==> src/rtl/dbg_bus_master.sv <==
// Byte-stream bus initiator: parses 'W'/'R' commands from UART bytes, wins the bridge from the CPU, returns read data.
// Optional macro DBG_WRITE_ACK_EN: writes answer with a single 'K' byte.
module dbg_bus_master #(
    parameter int unsigned TIMEOUT_CYCLES = 1000000,
    parameter logic [7:0]  CMD_WRITE      = 8'h57,
    parameter logic [7:0]  CMD_READ       = 8'h52
) (
    input  logic        clk,
    input  logic        reset,
    input  logic [7:0]  rx_data,
    input  logic        rx_valid,
    output logic [7:0]  tx_data,
    output logic        tx_valid,
    input  logic        tx_ready,
    output logic        bus_req,
    input  logic        bus_gnt,
    output logic [31:0] dev_addr,
    output logic [31:0] dev_wdata,
    output logic        dev_we,
    input  logic [31:0] dev_rdata,
    output logic        busy,
    output logic        overrun
);

    typedef enum logic [2:0] {IDLE, ADDR, DATA, REQ, ACCESS, RESP} state_t;

    localparam int unsigned   TW    = (TIMEOUT_CYCLES > 1) ? $clog2(TIMEOUT_CYCLES) : 1;
    localparam logic [TW-1:0] TLAST = TW'((TIMEOUT_CYCLES > 0) ? TIMEOUT_CYCLES - 1 : 0);

    state_t        r_state;
    state_t        w_nextState;
    logic          r_isWrite;
    logic [1:0]    r_byteCnt;
    logic [1:0]    r_txIdx;
    logic [31:0]   r_addr;
    logic [31:0]   r_wdata;
    logic [31:0]   r_rdata;
    logic [TW-1:0] r_timer;
    logic          r_overrun;

    logic w_isCmd;
    logic w_collecting;
    logic w_timeout;
    logic w_txFire;
    logic w_lastTx;
    logic w_busOwned;

    assign w_isCmd      = (rx_data == CMD_WRITE) || (rx_data == CMD_READ);
    assign w_collecting = (r_state == ADDR) || (r_state == DATA);
    // A byte arriving in the expiring cycle takes priority over the timeout.
    assign w_timeout    = (TIMEOUT_CYCLES != 0) && w_collecting && !rx_valid && (r_timer == TLAST);
    assign w_txFire     = (r_state == RESP) && tx_ready;
    assign w_lastTx     = r_isWrite || (r_txIdx == 2'd3);
    assign w_busOwned   = (r_state == REQ) || (r_state == ACCESS) || (r_state == RESP);

    always_ff @(posedge clk or posedge reset) begin
        if (reset) begin
            r_state <= IDLE;
        end else begin
            r_state <= w_nextState;
        end
    end

    always_comb begin
        w_nextState = r_state;
        case (r_state)
            IDLE: begin
                if (rx_valid && w_isCmd) w_nextState = ADDR;
            end
            ADDR: begin
                if (rx_valid && r_byteCnt == 2'd3) w_nextState = r_isWrite ? DATA : REQ;
                else if (w_timeout)                w_nextState = IDLE;
            end
            DATA: begin
                if (rx_valid && r_byteCnt == 2'd3) w_nextState = REQ;
                else if (w_timeout)                w_nextState = IDLE;
            end
            REQ: begin
                if (bus_gnt) w_nextState = ACCESS;
            end
            ACCESS: begin
`ifdef DBG_WRITE_ACK_EN
                w_nextState = RESP;
`else
                w_nextState = r_isWrite ? IDLE : RESP;
`endif
            end
            RESP: begin
                if (w_txFire && w_lastTx) w_nextState = IDLE;
            end
            default: w_nextState = IDLE;
        endcase
    end

    always_ff @(posedge clk or posedge reset) begin
        if (reset) begin
            r_isWrite <= 1'b0;
            r_byteCnt <= 2'd0;
            r_txIdx   <= 2'd0;
            r_addr    <= 32'd0;
            r_wdata   <= 32'd0;
            r_rdata   <= 32'd0;
            r_timer   <= '0;
            r_overrun <= 1'b0;
        end else begin
            case (r_state)
                IDLE: begin
                    if (rx_valid && w_isCmd) begin
                        r_isWrite <= (rx_data == CMD_WRITE);
                        r_byteCnt <= 2'd0;
                        r_timer   <= '0;
                    end
                end
                ADDR, DATA: begin
                    if (rx_valid) begin
                        if (r_state == ADDR) r_addr  <= {r_addr[23:0], rx_data};
                        else                 r_wdata <= {r_wdata[23:0], rx_data};
                        r_byteCnt <= r_byteCnt + 2'd1;
                        r_timer   <= '0;
                    end else begin
                        r_timer <= r_timer + 1'b1;
                    end
                end
                ACCESS: begin
                    if (!r_isWrite) r_rdata <= dev_rdata;
                    r_txIdx <= 2'd0;
                end
                RESP: begin
                    if (w_txFire) r_txIdx <= r_txIdx + 2'd1;
                end
                default: ;
            endcase
            if (rx_valid && w_busOwned) r_overrun <= 1'b1;
        end
    end

    always_comb begin
        bus_req  = 1'b0;
        dev_we   = 1'b0;
        tx_valid = 1'b0;
        tx_data  = 8'h00;
        case (r_state)
            REQ: bus_req = 1'b1;
            ACCESS: begin
                bus_req = 1'b1;
                dev_we  = r_isWrite;
            end
            RESP: begin
                tx_valid = 1'b1;
                case (r_txIdx)
                    2'd0:    tx_data = r_rdata[31:24];
                    2'd1:    tx_data = r_rdata[23:16];
                    2'd2:    tx_data = r_rdata[15:8];
                    default: tx_data = r_rdata[7:0];
                endcase
`ifdef DBG_WRITE_ACK_EN
                if (r_isWrite) tx_data = 8'h4B;
`endif
            end
            default: ;
        endcase
    end

    assign busy      = (r_state != IDLE);
    assign overrun   = r_overrun;
    assign dev_addr  = {r_addr[31:2], 2'b00};
    assign dev_wdata = r_wdata;

endmodule

==> config.mk <==
export PLATFORM = asap7
export DESIGN_NAME = dbg_bus_master
export DESIGN_NICKNAME = d
export VERILOG_FILES = /design/src/rtl/dbg_bus_master.sv
export SDC_FILE = /design/constraint.sdc
export NUM_CORES = 1
export LEC_CHECK = 0
export BUFFER_PORTS_ARGS = -buffer_cell BUFx2_ASAP7_75t_R
export CAP_MARGIN = 15
export CORE_ASPECT_RATIO = 0.5
export CORE_UTILIZATION = 62
export CORNER = BC
export CTS_BUF_LIST = BUFx8_ASAP7_75t_R BUFx16f_ASAP7_75t_R
export CTS_CLUSTER_SIZE = 25
export DETAILED_ROUTE_END_ITERATION = 16
export HOLD_SLACK_MARGIN = 8.0
export PLACE_DENSITY = 0.91
export RECOVER_POWER = 100
export SYNTH_ARGS = -nofsm -noshare
export SYNTH_HDL_FRONTEND = slang
export SYNTH_SLANG_ARGS = --single-unit
==> constraint.sdc <==
# times in ps, capacitances in fF
create_clock -name clk -period 820 [get_ports clk]
set_clock_uncertainty 20 [all_clocks]
set_input_delay 164 -clock clk [delete_from_list [all_inputs] [get_ports clk]]
set_output_delay 164 -clock clk [all_outputs]
set_load 2 [all_outputs]
==> flow_metrics.py <==
metrics = {
    "layout": {
        "antenna_cells": 0,
        "fillers": 707,
        "final_cell_mix": "125 x DFFASRHQNx1, 125 x TIEHIx1, 122 x BUFx2",
        "drive_above_1_share": 0.345,
        "area_growth_syn_to_layout_pct": 19.7,
        "nets": 922,
        "fin_area_um2": 114,
    },
    "logic_synthesis": {
        "synth_comb_area_leader": "compound AO/OA/AOI/OAI gates",
        "ys_seq_elements": 125,
        "synth_compound_area_frac": 0.201,
        "synth-seq-area-share": 0.498,
        "synthAdderAreaFrac": 0,
        "synthArstFlopShare": 1.00,
        "synth_xor_area_frac": 0.00337,
        "synth-simple-area-share": 0.190,
        "syn-mean-instance-area_um2": 0.140,
        "syn_area_um2": 95.2,
        "syn_inst": 682,
        "yosysUniqueCellTypes": 35,
        "yosys_warnings": 1,
        "synth_ff_type": "DFFASRHQNx1",
    },
    "global_route": {
        "grt_max_degree": 66,
        "grt_pass1_wl_um": 2840,
        "grt_pass1_vias": 6113,
        "globalRouteOverflowTotal": 0,
        "grt_usage": 0.105,
    },
    "drt": {
        "drcViolationCount": 0,
        "drt-vias-per-instance": 6.85,
        "wl_per_cell_um": 1.83,
        "route.m3.wl_um": 874,
        "ant_nets": 0,
        "drt-total-wl_um": 1750,
        "wl_m2_um": 601,
        "first_pass_iters": 5,
        "via_count": 6536,
        "first_iter_violations": 259,
        "wl_m4_um": 204,
    },
    "clock_network": {
        "cts_tree": "built",
        "cts_buffer_depth": 2,
        "cts-hold-fix-buffers": 0,
        "htreeDepth": 4,
        "clk_pin_slew_worst_paths_ps": 10,
        "cts_buffers": 17,
        "cts.sink_count": 125,
        "cts.repair.resized": 0,
        "clock_latency_ps": 58,
        "cts_setup_buffers": 0,
        "ctsRootBufferMaster": "BUFx8",
    },
    "min_path": {
        "hp-class": "reg2reg",
    },
    "die": {
        "ios": 122,
        "rows": 32,
        "coreArea_um2": 151,
        "die_x_um": 19.5,
        "initial_utilization": 0.630,
        "die_h_um": 10.8,
        "die_area_um2": 210,
    },
    "worst_setup_path": {
        "crit_path_start_kind": "flop",
        "cp.arrival_ps": 272,
        "cp.required_ps": 636,
        "crit_fanout": 35,
        "end_kind": "output pin",
        "path_class": "reg2out",
    },
    "timing": {
        "fin_tns_setup_ps": 0,
        "holdWs_ps": 17.9,
        "timing.final.crit_share": 0.557,
        "hold_violations": 0,
        "slew-limit-headroom": -0.309,
        "fmax_mhz": 2190,
        "worst_pin_slew_ps": 419,
        "drv_slew": 128,
        "finalSetupViolations": 0,
        "rsz0062_at_grt": "no",
        "timing.final.crit_period_ps": 456,
    },
    "placement": {
        "hpwl_um": 1230,
        "placed_cell_area_um2": 106,
        "gp_routability_congestion": 0.547,
        "io_buffer_count": 119,
    },
    "pwr": {
        "power_density_nw_per_um2": 12000,
        "peakVddDrop_uv": 4330,
        "leakage_nw": 55.7,
    },
    "outcome": {
        "status": "complete, but fails checks",
        "violations": "max-capacitance violations, max-slew violations",
    },
    "run": {
        "cap_violations": 2,
    },
}
-- report_power, final --
part / internal (mW) / total [mW] / leakage [nW] / switching, mW
Clock: 0.205 / 0.335 / 6.71 / 0.131
Sequential: 0.358 / 0.452 / 14.5 / 0.0937
Combinational: 0.304 / 0.585 / 34.6 / 0.282
Total: 0.866 / 1.37 / 55.7 / 0.506
-- cell families after synthesis --
kind of cell	count (synthesis)
buf+inv	176
compound gates	179
simple gates	198
xor+xnor	2
flops	125
other cells	2
-- stage by stage --
| stage | utilization | instances | power [mW] | setup WS [ps] |
|---|---|---|---|---|
| 2_1_floorplan | - | 807 | 0.951 | 404 |
| 3_3_place_gp | 0.700 | 921 | 1.02 | 434 |
| 3_5_place_dp | 0.702 | 922 | 1.03 | 430 |
| 4_1_cts | 0.757 | 954 | 1.37 | 367 |
| 5_1_grt | 0.754 | 954 | 1.41 | 358 |
| 6_report | 0.754 | 954 | 1.37 | 364 |
-- cell usage after synthesis (2+ instances only) --
| cell | n | area share |
|---|---|---|
| AND3x1 | 10 | 0.0092 |
| BUFx2 | 63 | 0.048 |
| BUFx6f | 3 | 0.0046 |
| OR4x1 | 11 | 0.012 |
| AND4x1 | 7 | 0.0075 |
| NOR3x1 | 2 | 0.0034 |
| AND2x2 | 6 | 0.0055 |
| NOR2x1 | 8 | 0.0073 |
| OAI22x1 | 3 | 0.0046 |
| AO21x1 | 15 | 0.014 |
| OR2x2 | 5 | 0.0046 |
| NAND3x1 | 2 | 0.0034 |
| NAND2x1 | 120 | 0.11 |
| OA211x2 | 16 | 0.020 |
| DFFASRHQNx1 | 125 | 0.50 |
| OR3x1 | 21 | 0.019 |
| OA22x2 | 2 | 0.0031 |
| OA21x2 | 119 | 0.13 |
| AOI21x1 | 9 | 0.011 |
| OR5x1 | 4 | 0.0049 |
| BUFx3 | 4 | 0.0037 |
| OAI21x1 | 10 | 0.012 |
| INVx1 | 105 | 0.048 |
-- registers in the layout, summed over array words and instances (netlist names) --
name       flops
r_byteCnt      2
r_rdata       32
dev_wdata     32
r_txIdx        2
r_addr        32
overrun        1
r_state        3
r_timer       20
r_isWrite      1
-- per-layer routing --
layer  share of wire  vias to the layer above  GRT usage
M1                 -                     2437          -
M5             0.039                        0     0.0325
M2              0.34                     3585      0.230
M6                 0                        0          0
M3              0.50                      443      0.216
M7                 0                        -          0
M4              0.12                       71     0.0366
-- worst paths after layout --
check,startpoint,endpoint,slack [ps],cells past startpoint
max,r_txIdx[1]$_DFFE_PP0P_,tx_data[1],364,4
min reg2reg,overrun$_DFFE_PP0P_,overrun$_DFFE_PP0P_,18,1
max in group asynchronous,reset,r_addr[12]$_DFFE_PP0P_,498,3
min,overrun$_DFFE_PP0P_,overrun$_DFFE_PP0P_,18,1
min in group asynchronous,reset,r_state[2]$_DFFE_PP0P_,146,2
max reg2reg,r_state[2]$_DFFE_PP0P_,r_state[2]$_DFFE_PP0P_,410,5
-- critical path: stages, from the launching register on --
cell         delay (ps)
DFFASRHQNx1         116
NAND2x1              32
OA211x2              24
OA21x2               17
BUFx2                15
-- final cells by class --
type                       instances  area, um^2  area share
tap                               64        1.87      0.0164
clock inverter                    14        2.74      0.0240
sequential                       125        47.4       0.415
timing repair buffer             122        8.89      0.0780
inverter                         105        4.59      0.0403
clock buffer                      18        5.48      0.0481
multi-input combinational        379        37.5       0.329
tie                              127        5.55      0.0487
Note: power is estimated with default switching activity, not from simulation.
